===== src/rtl/event_filter_seq_if.sv =====
// Handshake bundle of the event filter sequencer:
// input byte strobe, filter issue/verdict, output byte stream.
interface event_filter_seq_if;
  logic [7:0] in_byte;
  logic       in_valid;
  logic [7:0] f_x;
  logic [7:0] f_y;
  logic       f_p;
  logic [7:0] f_t;
  logic       f_valid;
  logic       f_ready;
  logic       r_valid;
  logic       r_pass;
  logic [7:0] out_byte;
  logic       out_valid;
  logic       out_ready;

  modport master (
    input  in_byte,
    input  in_valid,
    input  f_ready,
    input  r_valid,
    input  r_pass,
    input  out_ready,
    output f_x,
    output f_y,
    output f_p,
    output f_t,
    output f_valid,
    output out_byte,
    output out_valid
  );

  modport slave (
    output in_byte,
    output in_valid,
    output f_ready,
    output r_valid,
    output r_pass,
    output out_ready,
    input  f_x,
    input  f_y,
    input  f_p,
    input  f_t,
    input  f_valid,
    input  out_byte,
    input  out_valid
  );
endinterface


===== src/rtl/event_filter_seq.sv =====
// Event filter sequencer: assembles 4-byte AER packets, issues them
// to the filter, and re-serializes the ones the filter keeps.
module event_filter_seq #(
  parameter int TIMEOUT = 255,
  parameter int DROP_W  = 8
) (
  input  logic              clk,
  input  logic              rst_n,
  input  logic              ena,
  event_filter_seq_if.master bus,
  output logic              busy,
  output logic [DROP_W-1:0] drop_cnt,
  output logic              err_timeout,
  output logic              err_overrun
);

  localparam logic [15:0] TO_LIM = 16'(TIMEOUT);
  localparam logic [DROP_W-1:0] DROP_ONE = 1;

  typedef enum logic [2:0] {
    S_IDLE,
    S_COLLECT,
    S_ISSUE,
    S_WAIT,
    S_EMIT
  } state_e;

  state_e state_q, state_d;

  logic [1:0]  idx_q, idx_d;
  logic [15:0] timer_q, timer_d;
  logic [7:0]  x_q, x_d;
  logic [7:0]  y_q, y_d;
  logic        p_q, p_d;
  logic [7:0]  t_q, t_d;
  logic [1:0]  oidx_q, oidx_d;
  logic [7:0]  obyte_q, obyte_d;
  logic        ovalid_q, ovalid_d;
  logic [DROP_W-1:0] drop_q, drop_d;
  logic        eto_q, eto_d;
  logic        eov_q, eov_d;

  logic [1:0]  oidx_nx;
  logic [7:0]  nx_byte;
  logic        in_busy;

  assign oidx_nx = oidx_q + 2'd1;
  assign in_busy = (state_q == S_ISSUE)
                || (state_q == S_WAIT)
                || (state_q == S_EMIT);

  // Flags byte goes out with only the polarity bit populated.
  always_comb begin
    nx_byte = '0;
    unique case (oidx_nx)
      2'd0: nx_byte = x_q;
      2'd1: nx_byte = y_q;
      2'd2: nx_byte = {p_q, 7'b0};
      2'd3: nx_byte = t_q;
    endcase
  end

  always_comb begin
    state_d  = state_q;
    idx_d    = idx_q;
    timer_d  = timer_q;
    x_d      = x_q;
    y_d      = y_q;
    p_d      = p_q;
    t_d      = t_q;
    oidx_d   = oidx_q;
    obyte_d  = obyte_q;
    ovalid_d = ovalid_q;
    drop_d   = drop_q;
    eto_d    = eto_q;
    eov_d    = eov_q;
    if (ena) begin
      unique case (state_q)
        S_IDLE: begin
          if (bus.in_valid) begin
            x_d     = bus.in_byte;
            idx_d   = 2'd1;
            timer_d = '0;
            state_d = S_COLLECT;
          end
        end
        S_COLLECT: begin
          if (bus.in_valid) begin
            unique case (idx_q)
              2'd1:    y_d = bus.in_byte;
              2'd2:    p_d = bus.in_byte[7];
              2'd3:    t_d = bus.in_byte;
              default: x_d = bus.in_byte;
            endcase
            timer_d = '0;
            idx_d   = idx_q + 2'd1;
            if (idx_q == 2'd3) begin
              state_d = S_ISSUE;
            end
          end else if (timer_q + 16'd1 == TO_LIM) begin
            timer_d = '0;
            idx_d   = '0;
            eto_d   = 1'b1;
            state_d = S_IDLE;
          end else begin
            timer_d = timer_q + 16'd1;
          end
        end
        S_ISSUE: begin
          if (bus.f_ready) begin
            state_d = S_WAIT;
          end
        end
        S_WAIT: begin
          if (bus.r_valid && bus.r_pass) begin
            oidx_d   = '0;
            obyte_d  = x_q;
            ovalid_d = 1'b1;
            state_d  = S_EMIT;
          end else if (bus.r_valid) begin
            if (drop_q != '1) begin
              drop_d = drop_q + DROP_ONE;
            end
            state_d = S_IDLE;
          end
        end
        S_EMIT: begin
          if (bus.out_ready) begin
            if (oidx_q == 2'd3) begin
              oidx_d   = '0;
              obyte_d  = '0;
              ovalid_d = 1'b0;
              state_d  = S_IDLE;
            end else begin
              oidx_d  = oidx_nx;
              obyte_d = nx_byte;
            end
          end
        end
        default: state_d = S_IDLE;
      endcase
      // A byte landing on the return-to-idle cycle is silently lost.
      if (bus.in_valid && in_busy && state_d != S_IDLE) begin
        eov_d = 1'b1;
      end
    end
  end

  always_ff @(posedge clk or negedge rst_n) begin
    if (!rst_n) begin
      state_q  <= S_IDLE;
      idx_q    <= '0;
      timer_q  <= '0;
      x_q      <= '0;
      y_q      <= '0;
      p_q      <= 1'b0;
      t_q      <= '0;
      oidx_q   <= '0;
      obyte_q  <= '0;
      ovalid_q <= 1'b0;
      drop_q   <= '0;
      eto_q    <= 1'b0;
      eov_q    <= 1'b0;
    end else begin
      state_q  <= state_d;
      idx_q    <= idx_d;
      timer_q  <= timer_d;
      x_q      <= x_d;
      y_q      <= y_d;
      p_q      <= p_d;
      t_q      <= t_d;
      oidx_q   <= oidx_d;
      obyte_q  <= obyte_d;
      ovalid_q <= ovalid_d;
      drop_q   <= drop_d;
      eto_q    <= eto_d;
      eov_q    <= eov_d;
    end
  end

  assign bus.f_x       = x_q;
  assign bus.f_y       = y_q;
  assign bus.f_p       = p_q;
  assign bus.f_t       = t_q;
  assign bus.f_valid   = (state_q == S_ISSUE);
  assign bus.out_byte  = obyte_q;
  assign bus.out_valid = ovalid_q;

  assign busy        = (state_q != S_IDLE);
  assign drop_cnt    = drop_q;
  assign err_timeout = eto_q;
  assign err_overrun = eov_q;

endmodule


===== src/flat_wrapper.sv =====
// flat-port wrapper written by rule: the top's interface ports become plain ports
module event_filter_seq_flat 
#(
  parameter int TIMEOUT = 255,
  parameter int DROP_W  = 8
)
  (clk, rst_n, ena, busy, drop_cnt, err_timeout, err_overrun, bus_in_byte, bus_in_valid, bus_f_ready, bus_r_valid, bus_r_pass, bus_out_ready, bus_f_x, bus_f_y, bus_f_p, bus_f_t, bus_f_valid, bus_out_byte, bus_out_valid);
  event_filter_seq_if bus_i ();
  input  logic clk;
  input  logic rst_n;
  input  logic ena;
  output logic busy;
  output logic [DROP_W-1:0] drop_cnt;
  output logic err_timeout;
  output logic err_overrun;
  input wire logic [$bits(bus_i.in_byte)-1:0] bus_in_byte;
  input wire logic [$bits(bus_i.in_valid)-1:0] bus_in_valid;
  input wire logic [$bits(bus_i.f_ready)-1:0] bus_f_ready;
  input wire logic [$bits(bus_i.r_valid)-1:0] bus_r_valid;
  input wire logic [$bits(bus_i.r_pass)-1:0] bus_r_pass;
  input wire logic [$bits(bus_i.out_ready)-1:0] bus_out_ready;
  output wire logic [$bits(bus_i.f_x)-1:0] bus_f_x;
  output wire logic [$bits(bus_i.f_y)-1:0] bus_f_y;
  output wire logic [$bits(bus_i.f_p)-1:0] bus_f_p;
  output wire logic [$bits(bus_i.f_t)-1:0] bus_f_t;
  output wire logic [$bits(bus_i.f_valid)-1:0] bus_f_valid;
  output wire logic [$bits(bus_i.out_byte)-1:0] bus_out_byte;
  output wire logic [$bits(bus_i.out_valid)-1:0] bus_out_valid;
  assign bus_i.in_byte = bus_in_byte;
  assign bus_i.in_valid = bus_in_valid;
  assign bus_i.f_ready = bus_f_ready;
  assign bus_i.r_valid = bus_r_valid;
  assign bus_i.r_pass = bus_r_pass;
  assign bus_i.out_ready = bus_out_ready;
  assign bus_f_x = bus_i.f_x;
  assign bus_f_y = bus_i.f_y;
  assign bus_f_p = bus_i.f_p;
  assign bus_f_t = bus_i.f_t;
  assign bus_f_valid = bus_i.f_valid;
  assign bus_out_byte = bus_i.out_byte;
  assign bus_out_valid = bus_i.out_valid;
  event_filter_seq #(.TIMEOUT(TIMEOUT), .DROP_W(DROP_W)) u_core (.clk(clk), .rst_n(rst_n), .ena(ena), .bus(bus_i), .busy(busy), .drop_cnt(drop_cnt), .err_timeout(err_timeout), .err_overrun(err_overrun));
endmodule

===== config.mk =====
export PLATFORM = ihp-sg13g2
export DESIGN_NAME = event_filter_seq_flat
export DESIGN_NICKNAME = d
export VERILOG_FILES = /design/src/rtl/event_filter_seq_if.sv /design/src/rtl/event_filter_seq.sv /design/src/flat_wrapper.sv
export SDC_FILE = /design/constraint.sdc
export NUM_CORES = 1
export LEC_CHECK = 0
export ABC_AREA = 1
export BUFFER_PORTS_ARGS = -buffer_cell sg13g2_buf_2
export CORE_MARGIN = 30
export CORE_UTILIZATION = 56
export CTS_CLUSTER_SIZE = 5
export DETAILED_ROUTE_END_ITERATION = 6
export PLACE_DENSITY = 0.82
export SYNTH_ARGS = -nofsm -noshare
export SYNTH_HDL_FRONTEND = slang
export SYNTH_SLANG_ARGS = --single-unit

===== constraint.sdc =====
create_clock -name clk -period 2.2 [get_ports clk]
set_clock_uncertainty 0.15 [all_clocks]
set_input_delay 0.55 -clock clk [delete_from_list [all_inputs] [get_ports clk]]
set_output_delay 0.55 -clock clk [all_outputs]
set_load 0.1 [all_outputs]

* Yosys cells after proc, flatten, opt, wreduce, memory -nomap -nowiden
Cells that the tools add are included.
Storage, ports and cells: bits in registers 67, logic and storage cells 98
Cells by class: $add $sub $neg 4, eq/ne operators 20, mux-type cells 36, bitwise gates (word level) 2, reductions and logical operators 23
Operators by type and width (count):
- $mux W16 | 3
- $mux W8 | 6
- $pmux W16 S2 | 1
- $pmux W8 S2 | 2
- $pmux W8 S4 | 1
- $mux W3 | 10
- $reduce_and A4 Y1 | 6
- $add A16 B1 Y16 const B | 1
- $eq A16 B8 Y1 const B | 1
- $pmux W3 S5 | 1
- $reduce_and A5 Y1 | 3
- $mux W2 | 6
- $ne A2 B2 Y1 const B | 6
- $eq A2 B2 Y1 const B | 5
- $add A8 B1 Y8 const B | 1
- $ne A8 B8 Y1 const B | 1
- $pmux W2 S2 | 2
- $eq A3 B2 Y1 const B | 2
- $reduce_bool A3 Y1 | 2
- $add A2 B1 Y2 const B | 2
- $eq A2 B1 Y1 const B | 2
- $reduce_bool A2 Y1 | 2
- $eq A3 B1 Y1 const B | 1
- $eq A3 B3 Y1 const B | 1
- 11 further kinds | 17

* Logic depth before layout (Yosys ltp)
Gate-level depths: netlist of the first run.
depth in word-level cells 9, gate-level depth with buffers 16, mapped depth without buffers 16

* Least setup slack after synthesis of the first run
OpenSTA, ideal clock, no wires.
path kind register to register, from reg u_core.state_q[0], to reg u_core.x_q[2] (netlist: u_core.bus.f_x[2]), setup time 124 ps, arrival time 1903 ps, required time 1926 ps, setup slack 24 ps, cell stages (with the launch flop) 12, path buffers 2, clock period less this slack 2176 ps, cells stage by stage dfrbpq_1 -> inv_1 -> nand3_1 -> o21ai_1 -> nand2_1 -> inv_1 -> o21ai_1 -> a21o_1 -> buf_1 -> buf_1 -> nand2_1 -> o21ai_1
Between the ends: word-level cells in the longest chain between the ends 3, elaborated cells between the ends (all ways) 8, classes of those cells eq/ne (4); mux (1); reduce/logical (3)
Ends and longest elaborated chain:
- start, declared | line event_filter_seq.sv:28 | state_e state_q, state_d;
- start signal, assigned | line event_filter_seq.sv:165 | state_q <= state_d;
- $eq A3 B1 Y1 or $logic_not A3 Y1 (tied branches) | line event_filter_seq.sv:78 | unique case (state_q)
- $ne A2 B2 Y1 (no line) or $reduce_bool A2 Y1 (tied branches)
- $reduce_and A5 Y1 (no line)
- end signal, assigned | line event_filter_seq.sv:154 | x_q <= '0;
- end signal, assigned | line event_filter_seq.sv:168 | x_q <= x_d;
- end, declared | line event_filter_seq.sv:32 | logic [7:0] x_q, x_d;
Several ways; a longest one is shown, not always the timed one. A chain may end at the register's enable or synchronous reset.

* Worst setup path in the final report of the first run
from reg u_core.timer_q[2], to reg u_core.idx_q[1]
Between the ends: word-level cells in the longest chain between the ends 4
Ends and longest elaborated chain:
- start, declared | line event_filter_seq.sv:31 | logic [15:0] timer_q, timer_d;
- start signal, assigned | line event_filter_seq.sv:167 | timer_q <= timer_d;
- $add A16 B1 Y16 | line event_filter_seq.sv:100 | end else if (timer_q + 16'd1 == TO_LIM) begin
- $eq A16 B8 Y1 | line event_filter_seq.sv:100
- $ne A3 B2 Y1 (no line)
- $reduce_and A4 Y1 (no line)
- end signal, assigned | line event_filter_seq.sv:166 | idx_q <= idx_d;
- end, declared | line event_filter_seq.sv:30 | logic [1:0] idx_q, idx_d;
Every way passes these cells.

==> impl_metrics.py, run 1 <==
metrics = {
    "drt": {
        "detail_route.iter0.violations": 179,
        "first_pass_iters": 4,
        "final_antenna_net_count": 0,
        "wl_per_cell_um": 24.84,
        "drc": 0,
        "viasPerCell": 5.842,
        "wl_um": 11800,
        "vias": 2775,
    },
    "global_routing": {
        "antenna_found_initial": 0,
        "gr-total-overflow": 0,
        "grt_pass1_wl_um": 18600,
        "track_usage": 0.06373,
        "grt_pass1_vias": 2821,
        "grt_max_degree": 17,
    },
    "cts": {
        "cts_sinks": 67,
        "numCtsBuffers": 17,
        "cts_setup_buffers": 0,
        "cts-resized-gates": 0,
        "clk_latency_ps": 330,
        "cts_root_buffer": "buf_4",
        "clkTransAtPathRegs_ps": 30,
        "cts_tree": "done",
        "clk_path_buf_depth": 2,
        "htree_levels": 4,
        "ctsHoldBuffers": 0,
    },
    "critical_path": {
        "slowest_delay_ps": 220,
        "startpoint_type": "register",
        "r2r-end": "u_core.idx_q[1]$_DFFE_PN0P_",
        "reg2regPathDepth": 12,
        "path_cells": "nand2_2 > nor2_2 > nand4_1 > nor3_2 > nand3_1 > nor3_2 > nor2_1 > nor2_1 > nand3_1 > a21oi_2 > nand2b_2 > o21ai_1",
        "reg2reg_slack_ps": 230,
        "required_ps": 2250,
        "timing.critical_path.max_delay_family": "simple AND/OR/NAND/NOR gates",
        "cp_slowest_cell": "a21oi_2",
        "endpoint_kind": "register",
        "cp.buffers_inverters": 0,
        "crit_type": "reg -> reg",
        "crit_path_max_fanout": 8,
        "cp.arrival_ps": 2020,
        "r2r_start": "u_core.timer_q[2]$_DFFE_PN0P_",
    },
    "floorplanning": {
        "nWellTaps": 0,
        "dieArea_um2": 26290,
        "fp.dieH_um": 162.2,
        "die_w_um": 162.2,
        "pin_count": 62,
        "rows": 26,
        "fp.coreArea_um2": 10000,
        "start_util": 0.5844,
    },
    "hold_path": {
        "min_path_cells": 2,
        "hp-class": "reg -> reg",
        "hold_path_end": "u_core.err_timeout$_DFFE_PN0P_",
        "hp-start": "u_core.err_timeout$_DFFE_PN0P_",
    },
    "yosys": {
        "yosysSeqAreaShare": 0.5617,
        "synth_warnings": 1,
        "netlist-cell-type-count": 28,
        "yosysTopAreaCell": "dfrbpq_1",
        "syn_area_per_cell_um2": 15.92,
        "syn_inst": 367,
        "yosys_most_used_dff": "dfrbpq_1",
        "synth_top_area_share": 0.5617,
        "synth_area_leaders": "dfrbpq_1 56%, nand2_1 9.2%, o21ai_1 8.7%",
        "synth_fp_nets": 383,
        "ys_seq_elements": 67,
        "netlist_area_um2": 5844,
    },
    "final_layout": {
        "nets": 480,
        "num_antenna_cells": 0,
        "syn_to_final_growth_pct": 19.37,
        "layout-drive-gt1-share": 0.1811,
    },
    "timing": {
        "period_share": 0.8958,
        "setup_slack_ps": 229.3,
        "finalHoldViolations": 0,
        "fin_hold_ws_ps": 130.5,
        "min_period_ps": 1971,
        "relSlewSlack": 0.8135,
        "rsz0062_at_grt": "no",
        "tns_ps": 0,
        "maxSlewViolCount": 0,
        "tightest_slew_ps": 467.7,
        "finalSetupViolCount": 0,
        "fmax_mhz": 507.4,
        "drv_fanout": 1,
    },
    "placement": {
        "dpl_worst_slack_ps": 215.4,
        "dp.final_hpwl_um": 9271,
        "port-buffer-count": 61,
        "globalplace.congestion": 0.5423,
    },
    "pwr": {
        "max-vdd-ir-drop_mv": 9.553,
        "power_per_cell_area_nw_per_um2": 719.5,
        "power_leakage_nw": 229.8,
        "design_power_total_mw": 5.020,
    },
    "outcome": {
        "status": "finished with violations",
        "violations": "fanout limit",
    },
    "flow_run": {
        "maxCapViolCount": 0,
    },
}
[Yosys cell counts, types with 2 or more instances]
| cell | number |
|---|---|
| nand2_1 | 74 |
| dfrbpq_1 | 67 |
| o21ai_1 | 56 |
| inv_1 | 44 |
| nor2_1 | 32 |
| nand3_1 | 17 |
| a21oi_1 | 10 |
| nor3_1 | 10 |
| xnor2_1 | 9 |
| a22oi_1 | 8 |
| buf_1 | 8 |
| mux2_1 | 8 |
| nand4_1 | 3 |
| nor2b_1 | 3 |
| a21o_1 | 2 |
| nand2_2 | 2 |
| nor2_2 | 2 |
| nor3_2 | 2 |
[report_power, final]
part,total [mW],internal [mW],switching (mW)
clock network,0.911,0.565,0.346
logic,1.81,0.371,1.44
registers,2.30,2.12,0.176
total,5.02,3.06,1.96
[layer usage]
layer	wire length [um]	track usage	share of wire
Metal5	46	0	0.0039
Metal3	5131	0.1003	0.43
Metal4	456	0	0.039
Metal2	6164	0.1609	0.52
[layout make-up]
type,instances,area [um2]
flip-flops and latches,67,3282
fillers,484,3025
multi-input cells,247,2250
repair buffers,87,742.1
clock buffers,17,391.9
inverters,44,239.5
clock inverters,13,70.76
[logic make-up (layout without fill, tap and decap cells)]
group	count (synthesis)	after routing	synth area share
AND/OR/NAND/NOR	151	151	0.2086
AO/OA/AOI/OAI	78	78	0.1266
multiplexers	8	8	0.02484
buffers and inverters	53	161	0.05340
flip-flops	67	67	0.5617
XOR/XNOR	10	10	0.02484
[state kept, by name, summed over array words and instances (netlist names)]
name and count:
u_core.drop_cnt 8, u_core.err_overrun 1, u_core.idx_q 2, u_core.bus.f_t 8, u_core.timer_q 16, u_core.bus.f_x 8, u_core.bus.f_y 8, u_core.bus.out_byte 8
u_core.state_q 3, u_core.oidx_q 2, u_core.bus.out_valid 1, u_core.err_timeout 1, u_core.bus.f_p 1
[placed cells by master (no fill, tap or decap), types with 3 or more instances in the layout]
cell type,count
buf_2,61
a22oi_1,8
nor2b_1,3
buf_1,26
o21ai_1,56
nor2_1,32
nand4_1,3
dfrbpq_1,67
a21oi_1,10
nand2_1,74
buf_8,16
xnor2_1,9
nor3_1,10
inv_1,57
nand3_1,17
mux2_1,8
[how the worst max path moves through the flow]
| stage | from | end | slack (ps) | depth (start not counted) |
|---|---|---|---|---|
| detailed placement | bus_in_valid | u_core.bus.f_x[3]$_DFFE_PN0P_ | 220 | 9 |
| finish | u_core.timer_q[2]$_DFFE_PN0P_ | u_core.idx_q[1]$_DFFE_PN0P_ | 230 | 12 |
| global placement | bus_in_valid | u_core.bus.f_x[3]$_DFFE_PN0P_ | 300 | 9 |
| global route | u_core.timer_q[1]$_DFFE_PN0P_ | u_core.idx_q[1]$_DFFE_PN0P_ | 3 | 12 |
| floorplan | u_core.state_q[0]$_DFFE_PN0P_ | u_core.bus.f_x[2]$_DFFE_PN0P_ | 20 | 11 |
| CTS | u_core.timer_q[2]$_DFFE_PN0P_ | u_core.idx_q[1]$_DFFE_PN0P_ | 240 | 12 |
[per-stage QoR]
| stage | instances | utilization | area (um2) |
|---|---|---|---|
| floorplan | 367 | - | 5844 |
| global placement | 445 | 0.6513 | 6514 |
| detailed placement | 445 | 0.6513 | 6514 |
| CTS | 475 | 0.6976 | 6976 |
| global route | 475 | 0.6976 | 6976 |
| finish | 475 | 0.6976 | 6976 |
[worst reg2reg max path, stage delays in order, from the launching register on]
cell and delay, ps:
dfrbpq_1 210, nand2_2 80, nor2_2 90, nand4_1 190, nor3_2 100, nand3_1 180, nor3_2 170, nor2_1 90
nor2_1 80, nand3_1 160, a21oi_2 220, nand2b_2 70, o21ai_1 40
Power figures use the tool's default switching activity.
==> inputs of run 2 (changes only) <==
--- a/config.mk
+++ b/config.mk
@@ -6,7 +6,7 @@
 export NUM_CORES = 1
 export LEC_CHECK = 0
 export ABC_AREA = 1
-export BUFFER_PORTS_ARGS = -buffer_cell sg13g2_buf_2
+export BUFFER_PORTS_ARGS = -buffer_cell sg13g2_buf_4
 export CORE_MARGIN = 30
 export CORE_UTILIZATION = 56
 export CTS_CLUSTER_SIZE = 5
==> impl_metrics.py, run 2 (synthesis results as in run 1) <==
metrics = {
    "timing": {
        "finalSetupViolCount": 0,
        "period_share": 0.8960,
        "drv_fanout": 1,
        "tns_ps": 0,
        "maxSlewViolCount": 0,
        "rsz0062_at_grt": "no",
        "min_period_ps": 1971,
        "finalHoldViolations": 0,
        "fmax_mhz": 507.3,
        "relSlewSlack": 0.7822,
        "tightest_slew_ps": 546.2,
        "setup_slack_ps": 228.7,
    },
    "drt": {
        "detail_route.iter0.violations": 188,
        "wl_um": 12050,
        "vias": 2797,
        "viasPerCell": 5.851,
        "first_pass_iters": 4,
        "final_antenna_net_count": 0,
        "wl_per_cell_um": 25.21,
        "drc": 0,
    },
    "final_layout": {
        "regMostFlops": "u_core.timer_q",
        "syn_to_final_growth_pct": 25.71,
        "final_common_cell": "nand2_1",
        "largest_reg_flops": 16,
        "nets": 483,
        "num_antenna_cells": 0,
        "layout-drive-gt1-share": 0.1820,
        "layout_common_cells": "74 x nand2_1, 67 x dfrbpq_1, 62 x buf_4, 57 x inv_1, 56 x o21ai_1",
    },
    "floorplanning": {
        "pin_count": 62,
        "die_w_um": 162.2,
        "start_util": 0.5844,
        "fp.coreArea_um2": 10000,
        "rows": 26,
        "dieArea_um2": 26290,
        "nWellTaps": 0,
        "fp.dieH_um": 162.2,
    },
    "cts": {
        "clkTransAtPathRegs_ps": 30,
        "htree_levels": 4,
        "numCtsBuffers": 17,
        "cts_tree": "done",
        "cts_root_buffer": "buf_4",
        "ctsHoldBuffers": 0,
        "cts_sinks": 67,
        "clk_latency_ps": 330,
        "clk_path_buf_depth": 2,
    },
    "critical_path": {
        "cp.arrival_ps": 2020,
        "reg2regPathDepth": 14,
        "endpoint_kind": "register",
        "crit_type": "reg -> reg",
        "startpoint_type": "register",
        "crit_path_max_fanout": 4,
        "required_ps": 2250,
    },
    "placement": {
        "port-buffer-count": 61,
        "globalplace.congestion": 0.5455,
        "dpl_worst_slack_ps": 201.9,
        "dp.final_hpwl_um": 9533,
    },
    "hold_path": {
        "hp-class": "reg -> reg",
        "min_path_cells": 2,
    },
    "pwr": {
        "seq_power_share": 0.446,
        "power_per_cell_area_nw_per_um2": 704.7,
        "clockPowerShare": 0.177,
        "p_sw_mw": 1.974,
        "power_leakage_nw": 219.4,
        "p_comb_frac": 0.378,
        "swShare": 0.3813,
        "internal-power_mw": 3.203,
        "max-vdd-ir-drop_mv": 19.06,
    },
    "global_routing": {
        "grt_pass1_wl_um": 18450,
        "grt_pass1_vias": 2767,
        "gr-total-overflow": 0,
        "track_usage": 0.06392,
        "grt_max_degree": 17,
        "antenna_found_initial": 0,
    },
    "flow_run": {
        "maxCapViolCount": 0,
    },
    "outcome": {
        "status": "finished with violations",
        "violations": "fanout limit",
    },
}
==> run 2: changes by cell type in the layout (fill, tap and decap cells not counted), sizes merged <==
| cell | change |
|---|---|
| buf | +3 |
==> run 2: final cells by class <==
| type | count | area (um2) |
|---|---|---|
| Fill cell | 445 | 2654 |
| Inverter | 44 | 239.5 |
| Clock inverter | 13 | 70.76 |
| Timing Repair Buffer | 90 | 1112 |
| Sequential cell | 67 | 3282 |
| Clock buffer | 17 | 391.9 |
| Multi-Input combinational cell | 247 | 2250 |
==> run 2: power by group through the flow <==
stage | sequential (mW) | clock, mW | combinational, mW
final | 2.31 | 0.915 | 1.96
after global routing | 2.34 | 0.976 | 2.07
after CTS | 2.31 | 0.927 | 1.96
after detailed placement | 2.33 | 0 | 1.95
after global placement | 2.31 | 0 | 1.92
after floorplan | 3.17 | 0 | 0.517
==> run 2: per-layer routing <==
metal	global-route usage	vias to the layer above	wire, um
Metal1	-	1473	-
Metal2	0.1644	1254	6515
Metal3	0.09831	66	5155
Metal4	0	4	330
Metal5	0	-	49
==> run 2: critical path: stages (launching register included) <==
cell	delay, ps
dfrbpq_1	210
nand2_2	80
nor2_2	90
nand4_1	190
nor3_2	110
nand3_1	180
nor2_1	130
nor2_1	60
nor2_1	90
nor2_1	60
nand3_1	80
nand2_1	100
nor2_1	160
nand2_1	80
o21ai_1	50
==> run 2: metrics by stage <==
stage | util | instance area [um2] | cells | hold slack, ps | power (mW)
floorplan | - | 5844 | 367 | 117.6 | 3.683
global placement | 0.6860 | 6860 | 447 | 125.5 | 4.232
detailed placement | 0.6860 | 6860 | 447 | 136.6 | 4.278
CTS | 0.7322 | 7323 | 477 | 143.4 | 5.195
global route | 0.7346 | 7347 | 478 | 154.6 | 5.384
finish | 0.7346 | 7347 | 478 | 142.9 | 5.177
==> run 2: final timing paths <==
path	to	slack (ps)	startpoint
setup / recovery	u_core.timer_q[3]$_DFFE_PN0P_	230	u_core.timer_q[2]$_DFFE_PN0P_
hold / removal	u_core.bus.out_valid$_DFFE_PN0P_	140	u_core.bus.out_valid$_DFFE_PN0P_
setup reg to reg	u_core.timer_q[3]$_DFFE_PN0P_	230	u_core.timer_q[2]$_DFFE_PN0P_
hold reg to reg	u_core.bus.out_valid$_DFFE_PN0P_	140	u_core.bus.out_valid$_DFFE_PN0P_
max in group asynchronous	u_core.timer_q[5]$_DFFE_PN0P_	1100	rst_n
min in group asynchronous	u_core.bus.f_t[3]$_DFFE_PN0P_	260	rst_n
==> run 2: repair_timing <==
item,4_1_cts,5_1_grt
setup buffers,0,1
resized for setup,0,0
setup endpoints to repair,0,1
==> inputs of run 3 (changes only) <==
--- a/config.mk
+++ b/config.mk
@@ -5,10 +5,10 @@
 export SDC_FILE = /design/constraint.sdc
 export NUM_CORES = 1
 export LEC_CHECK = 0
-export ABC_AREA = 1
 export BUFFER_PORTS_ARGS = -buffer_cell sg13g2_buf_4
 export CORE_MARGIN = 30
-export CORE_UTILIZATION = 56
+export CORE_UTILIZATION = 57
+export CTS_CLUSTER_DIAMETER = 40
 export CTS_CLUSTER_SIZE = 5
 export DETAILED_ROUTE_END_ITERATION = 6
 export PLACE_DENSITY = 0.82
==> impl_metrics.py, run 3 <==
metrics = {
    "outcome": {
        "status": "finished with violations",
        "violations": "fanout limit",
    },
    "floorplanning": {
        "pin_count": 62,
        "start_util": 0.5894,
        "rows": 27,
        "fp.dieH_um": 165.1,
        "nWellTaps": 0,
        "dieArea_um2": 27250,
        "fp.coreArea_um2": 10680,
        "die_w_um": 165.1,
    },
    "timing": {
        "tns_ps": 0,
        "finalSetupViolCount": 0,
        "relSlewSlack": 0.8003,
        "min_period_ps": 1821,
        "finalHoldViolations": 0,
        "period_share": 0.8277,
        "maxSlewViolCount": 0,
        "fmax_mhz": 549.2,
        "rsz0062_at_grt": "no",
        "tightest_slew_ps": 500.8,
        "drv_fanout": 1,
    },
    "cts": {
        "cts_setup_buffers": 0,
        "cts_tree": "done",
        "cts_sinks": 67,
        "htree_levels": 4,
        "numCtsBuffers": 17,
        "clk_latency_ps": 330,
        "clk_path_buf_depth": 2,
        "cts-resized-gates": 0,
        "clkTransAtPathRegs_ps": 30,
        "ctsHoldBuffers": 0,
        "cts_root_buffer": "buf_4",
    },
    "final_layout": {
        "final_util": 0.7227,
        "regMostFlops": "u_core.timer_q",
        "layout_common_cells": "67 x dfrbpq_1, 62 x buf_4, 36 x mux2_1, 34 x o21ai_1, 30 x buf_1",
        "nets": 466,
        "final_common_cell": "dfrbpq_1",
        "fillers": 475,
        "largest_reg_flops": 16,
        "syn_to_final_growth_pct": 22.63,
        "layout-drive-gt1-share": 0.1757,
        "num_antenna_cells": 0,
        "final_cells": 461,
    },
    "pwr": {
        "power_leakage_nw": 242.1,
        "max-vdd-ir-drop_mv": 5.543,
        "power_per_cell_area_nw_per_um2": 707.1,
    },
    "hold_path": {
        "hp-start": "u_core.err_timeout$_DFFE_PN0P_",
        "hp-class": "reg -> reg",
        "min_path_cells": 1,
        "hold_path_end": "u_core.err_timeout$_DFFE_PN0P_",
    },
    "critical_path": {
        "timing.critical_path.max_delay_family": "buffers and inverters",
        "crit_path_start": "u_core.state_q[2]$_DFFE_PN0P_",
        "reg2regPathDepth": 5,
        "r2r_start": "u_core.timer_q[4]$_DFFE_PN0P_",
        "cp_slowest_cell": "dfrbpq_1",
        "path_cells": "buf_1 > nand2b_1 > nor2_1 > buf_4",
        "endpoint_kind": "output pin",
        "required_ps": 1500,
        "cp.arrival_ps": 1120,
        "crit_type": "reg -> out",
        "startpoint_type": "register",
        "r2r-end": "u_core.timer_q[6]$_DFFE_PN0P_",
        "cp.buffers_inverters": 2,
        "reg2reg_slack_ps": 490,
        "crit_path_max_fanout": 5,
        "slowest_delay_ps": 200,
    },
    "global_routing": {
        "antenna_found_initial": 0,
        "grt_pass1_wl_um": 19510,
        "track_usage": 0.06511,
        "grt_max_degree": 17,
        "grt_pass1_vias": 2946,
        "gr-total-overflow": 0,
    },
    "yosys": {
        "syn_area_per_cell_um2": 17.58,
        "synth_top_area_share": 0.5215,
        "synth_area_leaders": "dfrbpq_1 52%, mux2_1 10%, o21ai_1 4.9%",
        "yosysTopAreaCell": "dfrbpq_1",
        "yosysSeqAreaShare": 0.5215,
        "yosys_most_used_dff": "dfrbpq_1",
        "ys_seq_elements": 67,
        "syn_inst": 358,
        "synth_fp_nets": 374,
        "netlist_area_um2": 6294,
        "netlist-cell-type-count": 29,
        "synth_warnings": 1,
        "yosysMostFrequentCell": "dfrbpq_1",
        "yosys-top-cells-count": "67 x dfrbpq_1, 36 x mux2_1, 34 x o21ai_1, 26 x a21oi_1, 20 x nor3_1",
    },
    "drt": {
        "viasPerCell": 6.464,
        "wl_um": 12600,
        "first_pass_iters": 4,
        "final_antenna_net_count": 0,
        "detail_route.iter0.violations": 246,
        "vias": 2980,
        "dr_wl_metal4_um": 541,
        "metal2Wirelength_um": 7058,
        "wl_per_cell_um": 27.33,
        "wl_metal3_um": 4970,
        "drc": 0,
    },
    "placement": {
        "globalplace.congestion": 0.5170,
        "dp.final_hpwl_um": 9913,
        "placedCellCount": 431,
        "port-buffer-count": 61,
    },
    "flow_run": {
        "maxCapViolCount": 0,
    },
}
==> run 3: cell count changes after synthesis, moves of 7 or more <==
cell	before	now
nor2_1	32	19
nand4_1	3	13
o21ai_1	56	34
a21oi_1	10	26
mux2_1	8	36
nor3_1	10	20
inv_1	44	16
nand2b_1	1	9
buf_1	8	15
nand2_1	74	18
a21o_1	2	12
nor2b_1	3	10
==> run 3: how the worst max path moves through the flow <==
stage / to / slack, ps / cells past startpoint
floorplan: bus_f_valid / 470 / 3
global placement: u_core.bus.out_byte[5]$_DFFE_PN0P_ / 490 / 6
detailed placement: u_core.bus.out_byte[2]$_DFFE_PN0P_ / 440 / 6
CTS: bus_f_valid / 350 / 4
global route: bus_f_valid / 280 / 4
finish: bus_f_valid / 380 / 4
==> run 3: where the power goes <==
group          internal (mW)  switching, mW
Sequential              2.14          0.200
Combinational          0.673           1.53
Clock                  0.565          0.345
==> run 3: kinds of logic (layout without fill, tap and decap cells) <==
group / count (synthesis) / after routing / synth area share
simple gates: 134 / 134 / 0.1960
compound gates: 79 / 79 / 0.1257
flops: 67 / 67 / 0.5215
mux: 36 / 36 / 0.1038
buf+inv: 36 / 139 / 0.03920
xor+xnor: 6 / 6 / 0.01384
==> run 3: stage by stage <==
stage / instance area, um2 / worst slack [ps] / hold WS (ps) / total power [mW]
4_1_cts: 7718 / 348.7 / 138.9 / 5.500
6_report: 7718 / 379.1 / 138.0 / 5.458
5_1_grt: 7718 / 278.6 / 148.8 / 5.666
2_1_floorplan: 6294 / 474.6 / 130.4 / 3.935
3_3_place_gp: 7256 / 487.4 / 126.5 / 4.539
3_5_place_dp: 7256 / 439.3 / 129.9 / 4.576
==> run 3: routing by layer <==
metal / vias up / part of all wire / GRT usage
Metal5: - / 0.0024 / 0
Metal1: 1535 / - / -
Metal3: 86 / 0.39 / 0.09397
Metal2: 1356 / 0.56 / 0.1743
Metal4: 3 / 0.043 / 0.001689
==> run 3: cell type report <==
type / count / area (um2) / share of cell area
Clock inverter: 13 / 70.76 / 0.009168
Timing Repair Buffer: 93 / 1121 / 0.1453
Multi-Input combinational cell: 255 / 2765 / 0.3583
Clock buffer: 17 / 391.9 / 0.05078
Inverter: 16 / 87.09 / 0.01128
Sequential cell: 67 / 3282 / 0.4252
==> run 3: worst register-to-register path: stages (launching register included) <==
cell and delay (ps):
dfrbpq_1 240, nand4_1 270, or4_1 340, a221oi_1 340
nor2_1 120, o21ai_1 110
